**src/rtl/iir_decim_out.sv**
```systemverilog
// Decimating mean of IIR filter output (DECIM = 2^LOG2_DECIM samples per word) into a show-ahead FIFO.
// Define IIR_DECIM_SAT_EN to saturate the 16-bit output word; otherwise the mean wraps to its low 16 bits.
module iir_decim_out #(
  parameter int unsigned LOG2_DECIM = 2,
  parameter int unsigned FIFO_AW    = 3
) (
  input  logic                 clk,
  input  logic                 rst_n,
  input  logic                 in_en,
  input  logic [31:0]          din,
  output logic                 m_valid,
  input  logic                 m_ready,
  output logic [15:0]          m_data,
  output logic [FIFO_AW:0]     fifo_level,
  output logic                 ovf,
  input  logic                 clr_ovf
);

  localparam int unsigned AW    = 32 + LOG2_DECIM;
  localparam int unsigned DEPTH = 1 << FIFO_AW;
  localparam logic [LOG2_DECIM-1:0] CNT_MAX    = '1;
  localparam logic [FIFO_AW:0]      LEVEL_FULL = (FIFO_AW+1)'(DEPTH);

  logic signed [AW-1:0]    acc_q, acc_d;
  logic [LOG2_DECIM-1:0]   cnt_q, cnt_d;
  logic [FIFO_AW-1:0]      wr_ptr_q, wr_ptr_d;
  logic [FIFO_AW-1:0]      rd_ptr_q, rd_ptr_d;
  logic [FIFO_AW:0]        level_q, level_d;
  logic                    ovf_q, ovf_d;
  logic [15:0]             mem_q [DEPTH];

  logic signed [AW-1:0]    sum;
  logic signed [AW-1:0]    mean;
  logic [15:0]             word;
  logic                    last, full, pop, push, drop;

  always_comb begin
    sum  = acc_q + {{LOG2_DECIM{din[31]}}, din};
    mean = sum >>> LOG2_DECIM;
  end

`ifdef IIR_DECIM_SAT_EN
  // The mean fits in 16 bits only when every bit above bit 15 copies the sign.
  always_comb begin
    if (mean[AW-1:15] != {(AW-15){mean[AW-1]}}) begin
      word = mean[AW-1] ? 16'h8000 : 16'h7FFF;
    end else begin
      word = mean[15:0];
    end
  end
`else
  logic unused_mean_hi;
  assign unused_mean_hi = ^mean[AW-1:16];
  assign word = mean[15:0];
`endif

  always_comb begin
    last    = in_en && (cnt_q == CNT_MAX);
    full    = (level_q == LEVEL_FULL);
    m_valid = (level_q != '0);
    pop     = m_valid && m_ready;
    // A full FIFO still accepts the word when the head leaves on the same edge.
    push    = last && (!full || pop);
    drop    = last && full && !pop;

    acc_d = acc_q;
    cnt_d = cnt_q;
    if (in_en) begin
      acc_d = last ? '0 : sum;
      cnt_d = last ? '0 : cnt_q + LOG2_DECIM'(1);
    end

    wr_ptr_d = push ? wr_ptr_q + FIFO_AW'(1) : wr_ptr_q;
    rd_ptr_d = pop  ? rd_ptr_q + FIFO_AW'(1) : rd_ptr_q;

    level_d = level_q;
    case ({push, pop})
      2'b10:   level_d = level_q + (FIFO_AW+1)'(1);
      2'b01:   level_d = level_q - (FIFO_AW+1)'(1);
      default: level_d = level_q;
    endcase

    ovf_d = drop ? 1'b1 : (clr_ovf ? 1'b0 : ovf_q);
  end

  always_ff @(posedge clk or negedge rst_n) begin
    if (!rst_n) begin
      acc_q    <= '0;
      cnt_q    <= '0;
      wr_ptr_q <= '0;
      rd_ptr_q <= '0;
      level_q  <= '0;
      ovf_q    <= 1'b0;
    end else begin
      acc_q    <= acc_d;
      cnt_q    <= cnt_d;
      wr_ptr_q <= wr_ptr_d;
      rd_ptr_q <= rd_ptr_d;
      level_q  <= level_d;
      ovf_q    <= ovf_d;
    end
  end

  always_ff @(posedge clk) begin
    if (push) begin
      mem_q[wr_ptr_q] <= word;
    end
  end

  // Storage is not reset; gating by m_valid keeps m_data at zero while empty.
  assign m_data     = m_valid ? mem_q[rd_ptr_q] : '0;
  assign fifo_level = level_q;
  assign ovf        = ovf_q;

endmodule

```
**config.mk**
```make
export PLATFORM = ihp-sg13g2
export DESIGN_NAME = iir_decim_out
export DESIGN_NICKNAME = d
export VERILOG_FILES = /design/src/rtl/iir_decim_out.sv
export SDC_FILE = /design/constraint.sdc
export NUM_CORES = 1
export LEC_CHECK = 0
export BUFFER_PORTS_ARGS = -buffer_cell sg13g2_buf_4
export CORE_ASPECT_RATIO = 2
export CORE_UTILIZATION = 50
export DETAILED_ROUTE_END_ITERATION = 7
export PLACE_DENSITY_LB_ADDON = 0.15
export SLEW_MARGIN = 0
export SYNTH_ARGS = -nofsm -noshare
export SYNTH_HDL_FRONTEND = slang
export SYNTH_SLANG_ARGS = --single-unit
```
**constraint.sdc**
```tcl
create_clock -name clk -period 3.3 [get_ports clk]
set_input_delay 0.165 -clock clk [delete_from_list [all_inputs] [get_ports clk]]
set_output_delay 0.165 -clock clk [all_outputs]
set_load 0.01 [all_outputs]
```
* Word-level counts from Yosys, hierarchy flattened
Memory sizes are Yosys's and may differ from the RTL's.
Cells that the tools add are included.
** Storage, ports and cells
- Bits in registers :: 47
- Memories kept :: 1
- Word-level logic and storage cells :: 36
- RAM bits :: 128
** Memories
- mem_q :: depth 8, width 16, read ports 1, clocked after Yosys merged registers in 0, wr ports 1, line 30 : logic [15:0] mem_q [DEPTH];
** Cells by class
- Reduce and logical (&&, ||, !) cells :: 11
- Add/subtract/negate cells :: 6
- Mux-type cells :: 8
- Equality and inequality tests :: 4
** Operators by type and width (count)
- $add 34x34->34 :: 1
- $mux 34 :: 1
- $mux 16 :: 1
- $pmux 4 s2 :: 1
- $add 3x1->3 const B :: 2
- $logic_and 1x1->1 :: 5
- $add 4x1->4 const B :: 1
- $eq 2x2->1 const B :: 2
- $eq 4x4->1 const B :: 1
- $mux 1 :: 4
- $reduce_bool 2->1 :: 2
- $reduce_bool 4->1 :: 1
- $sub 4x1->4 const B :: 1
- $add 2x1->2 const B :: 1
- $eq 2x1->1 const B :: 1
- $logic_not 1->1 :: 2
- $mux 2 :: 1
- $logic_or 1x1->1 :: 1

* Longest topological paths before layout
Gate-level depths: netlist of run 1.
- Word-level depth :: 6
- Mapped depth :: 14
- Depth with buffers taken out :: 10

* Least setup slack after synthesis of run 1
Ideal clock, no wire load.
- Path type :: reg2reg
- From :: register acc_q[1]
- To :: memory mem_q[1][15]
- Arrival :: 1.700 ns
- Setup time :: 0.121 ns
- Stages on the path, launching flop included :: 14
- Buffers on the path :: 3
- Path slack :: 1.479 ns
- Cell sequence :: dfrbpq_1 -> a22oi_1 -> o21ai_1 -> a21oi_2 -> a221oi_1 -> buf_4 -> o21ai_1 -> a221oi_1 -> buf_2 -> nand3b_1 -> and4_1 -> buf_8 -> nand4_1 -> nand3_1
** Between the ends
- Cells in the longest elaborated chain, start to end :: 1
** Ends and longest elaborated chain
- from (decl) :: line 24 : logic signed [AW-1:0] acc_q, acc_d;
- from (signal assigned) :: line 88 : acc_q <= '0;
- from (signal assigned) :: line 95 : acc_q <= acc_d;
- $add 34x34->34 :: line 38 : sum = acc_q + {{LOG2_DECIM{din[31]}}, din};
- to (decl) :: line 30
No other way between the ends.

* Final worst setup path of run 1
Ends and elaborated chain as after synthesis.

==> out/qor.csv, run 1 <==
stage;metric;value;unit
synthesis;ys_types;30;
global_routing;antenna_found_initial;0;
route;wl;26990;um
run_status;violations;max-fanout violations;
cts;cts.clk_slew.worst_paths;0.02;ns
route;first_iter_violations;354;
floorplan;fp.dieW;158.8;um
power;power.density;473.7;mW/mm^2
sta;final_hold_viol_count;0;
setup_path;worstPathArrival;2.74;ns
placement;hpwl;20780;um
synthesis;syn_avg_cell_area;16.65;sq um
route;drtAntennaViolNets;0;
cts;cts_tree;built;
power;ir_worst_vdd;14950;uV
setup_path;rr_startpoint;acc_q[1];
floorplan;die_area;0.04486;sq mm
sta;finalClockSkew;0.005421;ns
cts;cts_inserted_buffers;49;
sta;setup_ws;0.8060;ns
hold_path;hold_path.class;input pin to register;
route;vias;6592;
cts;root_buffer;buf_8;
synthesis;syn_inst;920;
sta;maxSlewViolCount;0;
setup_path;required;3.54;ns
sta;relSlewSlack;0.7982;
cells_and_area;post-route-util;0.6059;
sta;tns;0;ns
route;dr.pass1.iters;4;
sta;finalSetupViolCount;0;
cells_and_area;area_growth_syn_to_layout;19.87;%
synthesis;syn_area;0.01532;sq mm
placement;gp_congestion;0.4771;
placement;dp_slack;0.7791;ns
floorplan;die_h;282.5;um
setup_path;crit_path_start_kind;register;
synthesis;synth_area_leaders;dfrbpq_1 51%, o21ai_1 10%, nand2_1 8.9%, mux4_1 8.0%, buf_1 4.1%;
setup_path;critPathKind;register to register;
route;avgViaCountPerCell;5.772;
floorplan;start_util;0.5054;
floorplan;fp.coreArea;0.03031;sq mm
sta;rsz0062_at_grt;no;
cts;cts_setup_buffers;0;
power;p_leak;851.8;nW
floorplan;pin_count;59;
sta;finalCritPeriodShare;0.7557;
route;drc;0;
global_routing;grt_usage;0.08206;
cells_and_area;fin_nets;1180;
global_routing;gr-total-overflow;0;
sta;max_freq;0.4010;GHz
floorplan;tapCellCount;0;
cts;cts.sinks;159;
setup_path;cp_max_fo;8;
sta;tightest_slew;0.5059;ns
sta;finalCriticalPeriod;2.494;ns
route;wl_per_cell;23.64;um
synthesis;ys_seq_area_frac;0.5085;
setup_path;crit_path_end_kind;register;
synthesis;yosys_warnings;1;
cts;clock_path_buffers;3;
sta;drv_fanout;1;
floorplan;placementRows;65;
global_routing;grt_pass1_wl;42950;um
cts;insertion_delay;0.37;ns
synthesis;synth_top_area_cell;dfrbpq_1;
cells_and_area;drive_gt1_frac;0.08319;
cts;h-tree-depth;5;
run_status;status;complete, but fails checks;
synthesis;netlist.area_leader.share;0.5085;
flow_run;maxCapViolations;0;
placement;portBuffers;44;
global_routing;grt_pass1_vias;6568;
hold_path;hp-start;din[0];
global_routing;grt_max_degree;17;
sta;fin_hold_ws;0.03759;ns
synthesis;ys_seq_elements;159;
cells_and_area;num_antenna_cells;0;
setup_path;worstSetupStartpoint;acc_q[1];
[logic make-up (layout without fill, tap and decap cells)]
| kind of cell | count (synthesis) | in the layout | share of synthesized area |
|---|---|---|---|
| flip-flops | 159 | 159 | 0.5085 |
| other | 1 | 128 | 0.0004738 |
| XOR/XNOR | 39 | 39 | 0.03695 |
| buffers and inverters | 117 | 212 | 0.05697 |
| multiplexers | 32 | 32 | 0.07959 |
| AND/OR/NAND/NOR | 353 | 353 | 0.1842 |
| AO/OA/AOI/OAI | 219 | 219 | 0.1334 |
[power by group]
part / switching [mW] / internal, mW
Sequential: 0.322 / 3.66
Clock: 0.633 / 1.44
Combinational: 1.43 / 1.22
Total: 2.38 / 6.32
[repair_timing]
| action | CTS | global route |
|---|---|---|
| gates resized for setup | 0 | 0 |
| hold buffers | 3 | 0 |
| hold endpoints to repair | 6 | 0 |
[cells in the mapped netlist]
library cell / count
a21o_1: 4
a21oi_1: 32
a21oi_2: 1
a221oi_1: 5
a22oi_1: 5
and2_1: 9
and3_1: 4
and4_1: 2
buf_1: 86
buf_2: 7
buf_4: 2
buf_8: 2
dfrbpq_1: 159
inv_1: 20
mux4_1: 32
nand2_1: 188
nand2b_1: 23
nand3_1: 25
nand3b_1: 4
nand4_1: 14
nor2_1: 61
nor2b_1: 4
nor3_1: 9
nor4_1: 2
o21ai_1: 172
or2_1: 7
or2_2: 1
tiehi: 1
xnor2_1: 27
xor2_1: 12
[state kept, by name, indices dropped and copies added (netlist names)]
name	flops
mem_q	128
fifo_level	4
acc_q	18
rd_ptr_q	3
wr_ptr_q	3
cnt_q	2
ovf	1
[worst max-delay path: stages, from the launching register on]
cell	delay, ns
dfrbpq_1	0.20
a22oi_1	0.11
o21ai_1	0.25
a21oi_2	0.15
a221oi_1	0.19
buf_1	0.19
o21ai_1	0.12
a221oi_1	0.38
nand3b_1	0.17
and4_1	0.20
buf_1	0.19
nand4_1	0.15
nand3_1	0.07
[placed cells by master, fill, tap and decap left out]
master,count
tiehi,128
or2_1,7
a21oi_1,32
or2_2,1
dfrbpq_1,159
nand3_1,25
nand4_1,14
nand2_1,188
and2_1,9
buf_4,44
a221oi_1,5
a22oi_1,5
mux4_1,32
inv_1,21
and4_1,2
buf_1,95
nor3_1,9
xnor2_1,27
buf_8,33
dlygate4sd3_1,3
a21oi_2,1
a21o_1,4
nor4_1,2
xor2_1,12
o21ai_1,172
nand2b_1,23
nand3b_1,4
nor2b_1,4
and3_1,4
nor2_1,61
buf_16,16
[final cells by class]
class | count | area, sq um
Tie cell | 128 | 929.0
Sequential cell | 159 | 7789
Clock buffer | 49 | 1504
Fill cell | 1620 | 11950
Timing Repair Buffer | 142 | 1377
Multi-Input combinational cell | 643 | 6650
Inverter | 20 | 108.9
Clock inverter | 1 | 5.443
[layer usage]
metal | routed length [um] | global-route usage | up-vias | share of wire
Metal4 | 900 | 0 | 0 | 0.033
Metal3 | 10270 | 0.1105 | 103 | 0.38
Metal1 | - | - | 3587 | -
Metal5 | 0 | 0 | - | 0
Metal2 | 15830 | 0.2326 | 2902 | 0.59
[metrics by stage]
step / instance area (sq um) / instances / total power, mW
final: 18360 / 1142 / 8.698
after global routing: 18360 / 1142 / 9.165
after CTS: 18360 / 1142 / 8.767
after floorplan: 16240 / 1047 / 5.869
after detailed placement: 16810 / 1089 / 6.672
after global placement: 16810 / 1089 / 6.620
[final timing paths]
check,to,slack (ns),cells after the start
max,mem_q[1][15],0.81,12
min,acc_q[0],0.04,4
max reg2reg,mem_q[1][15],0.81,12
min reg2reg,mem_q[7][8],0.28,2
max in group asynchronous,acc_q[13],2.19,5
min in group asynchronous,ovf,0.36,2
No activity file was read; power rests on OpenSTA's default activity.
==> inputs of run 2 (changes only) <==
- clock period: 3.3 -> 2.6 ns (I/O delays scaled with it)
==> out/qor.csv, run 2 (synthesis results as in run 1) <==
stage;metric;value;unit
power;internal_power;8.023;mW
setup_path;crit_path_end_kind;register;
setup_path;slowest_delay;0.31;ns
sta;relSlewSlack;0.8314;
cts;cts.sinks;159;
run_status;status;complete, but fails checks;
setup_path;worstPathArrival;2.58;ns
sta;finalSetupViolCount;0;
global_routing;gr-total-overflow;0;
setup_path;crit_path_end;mem_q[2][15];
floorplan;tapCellCount;0;
cells_and_area;num_antenna_cells;0;
global_routing;grt_max_degree;17;
route;first_iter_violations;285;
cells_and_area;area_growth_syn_to_layout;20.10;%
setup_path;required;2.84;ns
sta;maxSlewViolCount;0;
floorplan;pin_count;59;
route;wl_per_cell;23.67;um
floorplan;start_util;0.5054;
power;p_clk_frac;0.239;
floorplan;fp.dieW;158.8;um
placement;hpwl;20770;um
power;ir_worst_vdd;10780;uV
cts;cts_inserted_buffers;49;
power;combPwrFrac;0.302;
cts;cts_tree;built;
setup_path;crit_path_start_kind;register;
floorplan;die_h;282.5;um
cts;cts.clk_slew.worst_paths;0.03;ns
route;dr.pass1.iters;4;
cells_and_area;largest_register_ffs;128;
sta;final_hold_viol_count;0;
cells_and_area;layout_common_cells;188 x nand2_1, 172 x o21ai_1, 159 x dfrbpq_1;
floorplan;placementRows;65;
setup_path;crit_top_cell;o21ai_1;
run_status;violations;max-fanout violations;
floorplan;die_area;0.04486;sq mm
flow_run;maxCapViolations;0;
power;p_leak;854.1;nW
cts;cts_setup_buffers;0;
power;switching_share;0.2738;
power;power_switching;3.025;mW
cells_and_area;post-route-util;0.6070;
sta;finalCriticalPeriod;2.338;ns
cells_and_area;largest_register;mem_q;
setup_path;rr_endpoint;mem_q[2][15];
sta;tns;0;ns
power;seqPwrFrac;0.459;
setup_path;crit_slowest_cell;a221oi_1;
placement;portBuffers;44;
global_routing;grt_pass1_wl;43260;um
sta;tightest_slew;0.4228;ns
cells_and_area;final_common_cell;nand2_1;
cts;h-tree-depth;5;
setup_path;cp_max_fo;8;
cts;clock_path_buffers;3;
setup_path;rr_startpoint;acc_q[1];
setup_path;rrSetupSlack;0.26;ns
cells_and_area;drive_gt1_frac;0.08472;
sta;fin_hold_ws;0.04876;ns
setup_path;critPathKind;register to register;
global_routing;grt_pass1_vias;6805;
cells_and_area;fin_nets;1183;
route;avgViaCountPerCell;5.866;
cts;post_cts_resized;0;
sta;finalCritPeriodShare;0.8994;
route;wl;27100;um
sta;rsz0062_at_grt;no;
cts;root_buffer;buf_8;
global_routing;antenna_found_initial;0;
sta;max_freq;0.4276;GHz
global_routing;grt_usage;0.08259;
hold_path;hold_path.class;input pin to register;
route;drtAntennaViolNets;0;
placement;gp_congestion;0.4705;
sta;finalClockSkew;0.006252;ns
sta;drv_fanout;1;
setup_path;reg2regPathDepth;11;
floorplan;fp.coreArea;0.03031;sq mm
setup_path;worstSetupStartpoint;acc_q[1];
power;power.density;600.5;mW/mm^2
route;drc;0;
cts;insertion_delay;0.37;ns
route;vias;6716;
setup_path;crit_chain;a22oi_1 -> o21ai_1 -> a21oi_2 -> a221oi_1 -> o21ai_1 -> a221oi_1 -> nand3b_1 -> nand4_1 -> buf_1 -> o21ai_1 -> nand3_1;
[run 2: worst min-delay path by stage]
| stage | startpoint | end | slack (ns) | cells past startpoint |
|---|---|---|---|---|
| finish | din[1] | acc_q[1] | 0.05 | 4 |
| global route | din[1] | acc_q[1] | 0.04 | 4 |
| CTS | din[1] | acc_q[1] | 0.03 | 4 |
| detailed placement | mem_q[0][7] | mem_q[0][7] | 0.28 | 2 |
| global placement | mem_q[4][2] | mem_q[4][2] | 0.27 | 2 |
| floorplan | rst_n | acc_q[0] | 0.23 | 0 |
[run 2: power by group through the flow]
stage                     Combinational (mW)  Sequential [mW]  Clock, mW
after CTS                               3.38             5.08       2.67
after detailed placement                3.36             5.11          0
after global placement                  3.32             5.09          0
after floorplan                         2.56             4.89          0
final                                   3.33             5.07       2.64
after global routing                    3.71             5.16       2.78
[run 2: area by class of cell]
cell class / count / area, sq um
fill: 1610 / 11910
sequential: 159 / 7789
multi-input combinational: 643 / 6650
tie: 128 / 929.0
clock buffer: 49 / 1504
timing repair buffer: 145 / 1412
inverter: 20 / 108.9
clock inverter: 1 / 5.443
[run 2: metal layers]
| metal | wire length [um] | GRT usage | vias to the layer above |
|---|---|---|---|
| Metal1 | - | - | 3603 |
| Metal2 | 16190 | 0.2330 | 2997 |
| Metal3 | 10200 | 0.1120 | 114 |
| Metal4 | 693 | 0.0001001 | 2 |
| Metal5 | 18 | 0 | - |
[run 2: critical path: cells and delay by family (launching register included)]
family,cells,cell delay [ns]
DFF,1,0.21
and+or+nand+nor,3,0.42
AOI/OAI and AO/OA,7,1.36
buffers and inverters,1,0.21
[run 2: stage by stage]
step                std cells  total power, mW  setup slack (ns)  instance area (sq um)
floorplan                1047            7.449            0.7788                  16240
global placement         1091            8.406            0.2945                  16820
detailed placement       1091            8.472            0.2267                  16820
CTS                      1145            11.13            0.2236                  18400
global route             1145            11.65          0.006470                  18400
finish                   1145            11.05            0.2616                  18400
[run 2: timing repair]
item                                    CTS  global route
hold endpoints to repair                  7             0
endpoints found under the setup margin    0             1
hold buffers                              4             0
==> inputs of run 3 (changes only) <==
- ABC_AREA: not set -> 1
- PLACE_DENSITY: not set -> 0.74
- PLACE_DENSITY_LB_ADDON: 0.15 -> not set
==> out/qor.csv, run 3 <==
stage;metric;value;unit
route;wl;26730;um
setup_path;slowest_delay;0.20;ns
setup_path;rr_startpoint;acc_q[0];
hold_path;hold_path.class;input pin to register;
synthesis;synth_area_leaders;dfrbpq_1 54%, a21oi_1 7.3%, nor2_1 5.7%, nand2_1 5.1%, nand3_1 4.6%;
cells_and_area;drive_gt1_frac;0.09689;
sta;finalCritPeriodShare;0.8206;
synthesis;ys_types;25;
floorplan;start_util;0.5135;
route;drc;0;
setup_path;required;2.85;ns
cts;post_cts_resized;0;
cts;cts_inserted_buffers;49;
cts;cts_setup_buffers;0;
synthesis;yosysMostFrequentCell;dfrbpq_1;
cts;h-tree-depth;5;
cells_and_area;layout_common_cells;159 x dfrbpq_1, 128 x tiehi, 116 x a21oi_1;
setup_path;crit_top_cell;nand2_1;
cts;cts.sinks;159;
hold_path;hold_depth;3;
hold_path;holdPathEnd;rd_ptr_q[0];
setup_path;cp_max_fo;8;
run_status;status;complete, but fails checks;
sta;max_freq;0.4687;GHz
sta;relSlewSlack;0.8232;
cells_and_area;fin_nets;1194;
cells_and_area;area_growth_syn_to_layout;23.93;%
power;power.density;638.0;mW/mm^2
synthesis;syn_avg_cell_area;16.04;sq um
cells_and_area;num_antenna_cells;0;
setup_path;crit_path_end_kind;register;
cts;ctsHoldBuffers;5;
synthesis;syn_inst;893;
cells_and_area;largest_register_ffs;128;
sta;finalSetupViolCount;0;
sta;tns;0;ns
flow_run;maxCapViolations;0;
route;wl_per_cell;23.12;um
floorplan;fp.coreArea;0.02790;sq mm
placement;place_area;0.01616;sq mm
synthesis;synthFlopType;dfrbpq_1;
route;vias;6551;
floorplan;fp.dieW;154.7;um
cts;cts.clk_slew.worst_paths;0.03;ns
power;p_leak;744.4;nW
synthesis;netlist.area_leader.share;0.5438;
global_routing;grt_max_degree;17;
setup_path;worstSetupStartpoint;acc_q[0];
sta;maxSlewViolCount;0;
setup_path;rrSetupSlack;0.47;ns
cells_and_area;largest_register;mem_q;
setup_path;crit_slowest_cell;dfrbpq_1;
setup_path;rr_endpoint;mem_q[4][15];
sta;drv_fanout;1;
placement;gp_congestion;0.4895;
power;ir_worst_vdd;8488;uV
floorplan;placementRows;62;
global_routing;grt_pass1_vias;6607;
synthesis;synth.top_cells.by_count;159 x dfrbpq_1, 116 x a21oi_1, 113 x nor2_1;
sta;finalClockSkew;0.005965;ns
cts;root_buffer;buf_8;
route;dr.pass1.iters;5;
synthesis;ys_seq_area_frac;0.5438;
setup_path;crit_chain;nand2_2 -> o21ai_1 -> nand2_2 -> nand2_2 -> nand2_2 -> nand3_1 -> nand3_1 -> nand2_2 -> nand3_1 -> nand2_1 -> nand2_1 -> nand2_1 -> nand2_1 -> nand2_2 -> nand2_1 -> nand2_1 -> nand2_1 -> nand2_1 -> nand2_1 -> nand2_2 -> buf_1 -> nand3_1 -> nand2_1;
synthesis;ys_seq_elements;159;
sta;tightest_slew;0.4434;ns
setup_path;crit_path_start_kind;register;
setup_path;critPathKind;register to register;
synthesis;syn_area;0.01432;sq mm
synthesis;synth_top_area_cell;dfrbpq_1;
global_routing;gr-total-overflow;0;
cells_and_area;final_common_cell;dfrbpq_1;
floorplan;pin_count;59;
sta;rsz0062_at_grt;no;
floorplan;die_area;0.04244;sq mm
cts;cts_tree;built;
floorplan;die_h;274.4;um
placement;portBuffers;44;
cts;clock_path_buffers;3;
global_routing;antenna_found_initial;0;
route;drtAntennaViolNets;0;
run_status;violations;max-fanout violations;
floorplan;tapCellCount;0;
setup_path;worstPathArrival;2.38;ns
global_routing;grt_usage;0.08849;
sta;finalCriticalPeriod;2.134;ns
cts;insertion_delay;0.37;ns
route;avgViaCountPerCell;5.667;
hold_path;hp-start;m_ready;
synthesis;yosys_warnings;1;
route;first_iter_violations;399;
global_routing;grt_pass1_wl;43020;um
placement;hpwl;20400;um
setup_path;reg2regPathDepth;23;
cells_and_area;final_cell_area;0.01775;sq mm
sta;final_hold_viol_count;0;
[run 3: cell count changes after synthesis, sizes merged, moves of 13 or more]
cell    previous run  this run
mux4              32         0
nor2              61       114
nand3             25        73
o21ai            172        44
mux2               0        30
nand4             14         0
a22oi              5        18
inv               20        59
nand2            188       112
and3               4        17
a21oi             33       116
nand2b            23        52
buf               97        50
[run 3: layer usage]
| layer | part of all wire | track usage | wire, um | up-vias |
|---|---|---|---|---|
| Metal2 | 0.56 | 0.2442 | 15090 | 2883 |
| Metal3 | 0.38 | 0.1207 | 10260 | 182 |
| Metal1 | - | - | - | 3486 |
| Metal5 | 0 | 0 | 0 | - |
| Metal4 | 0.052 | 0.002086 | 1382 | 0 |
[run 3: power by group]
group / switching, mW / internal (mW) / total, mW
registers: 0.417 / 4.86 / 5.28
clock network: 0.819 / 1.82 / 2.64
logic: 1.95 / 1.45 / 3.40
[run 3: worst max path at each step]
stage	end	depth (start not counted)	slack, ns
6_report	mem_q[4][15]	23	0.47
3_5_place_dp	mem_q[4][15]	23	0.49
3_3_place_gp	mem_q[3][15]	24	0.53
5_1_grt	mem_q[0][15]	23	0.23
2_1_floorplan	mem_q[0][14]	18	0.94
4_1_cts	mem_q[4][15]	23	0.47
[run 3: final cells by class]
class	count	area (sq um)
flip-flops and latches	159	7789
tie cells	128	929.0
clock buffers	49	1504
multi-input cells	624	5826
fillers	1418	10150
inverters	59	321.1
clock inverters	1	5.443
repair buffers	136	1377
[run 3: critical path, delay by kind of cell (launching register included)]
family	cells	cell delay (ns)
AO/OA/AOI/OAI	1	0.18
buffers and inverters	1	0.17
flip-flops	1	0.20
AND/OR/NAND/NOR	21	1.48
[run 3: cell families after synthesis]
logic type | count (synthesis) | share of synthesized area
simple gates | 386 | 0.2234
compound gates | 179 | 0.1159
flops | 159 | 0.5438
buf+inv | 109 | 0.04902
mux | 30 | 0.03800
xor+xnor | 29 | 0.02939
other cells | 1 | 0.0005067
[run 3: per-stage QoR]
| stage | worst slack (ns) | std cells | hold slack (ns) | utilization | total power [mW] |
|---|---|---|---|---|---|
| finish | 0.4664 | 1156 | 0.06169 | 0.6363 | 11.33 |
| global route | 0.2277 | 1156 | 0.05024 | 0.6363 | 11.99 |
| CTS | 0.4711 | 1156 | 0.04458 | 0.6363 | 11.40 |
| floorplan | 0.9371 | 1020 | 0.2110 | - | 7.372 |
| global placement | 0.5299 | 1101 | 0.2681 | 0.5793 | 8.634 |
| detailed placement | 0.4939 | 1101 | 0.2734 | 0.5793 | 8.732 |
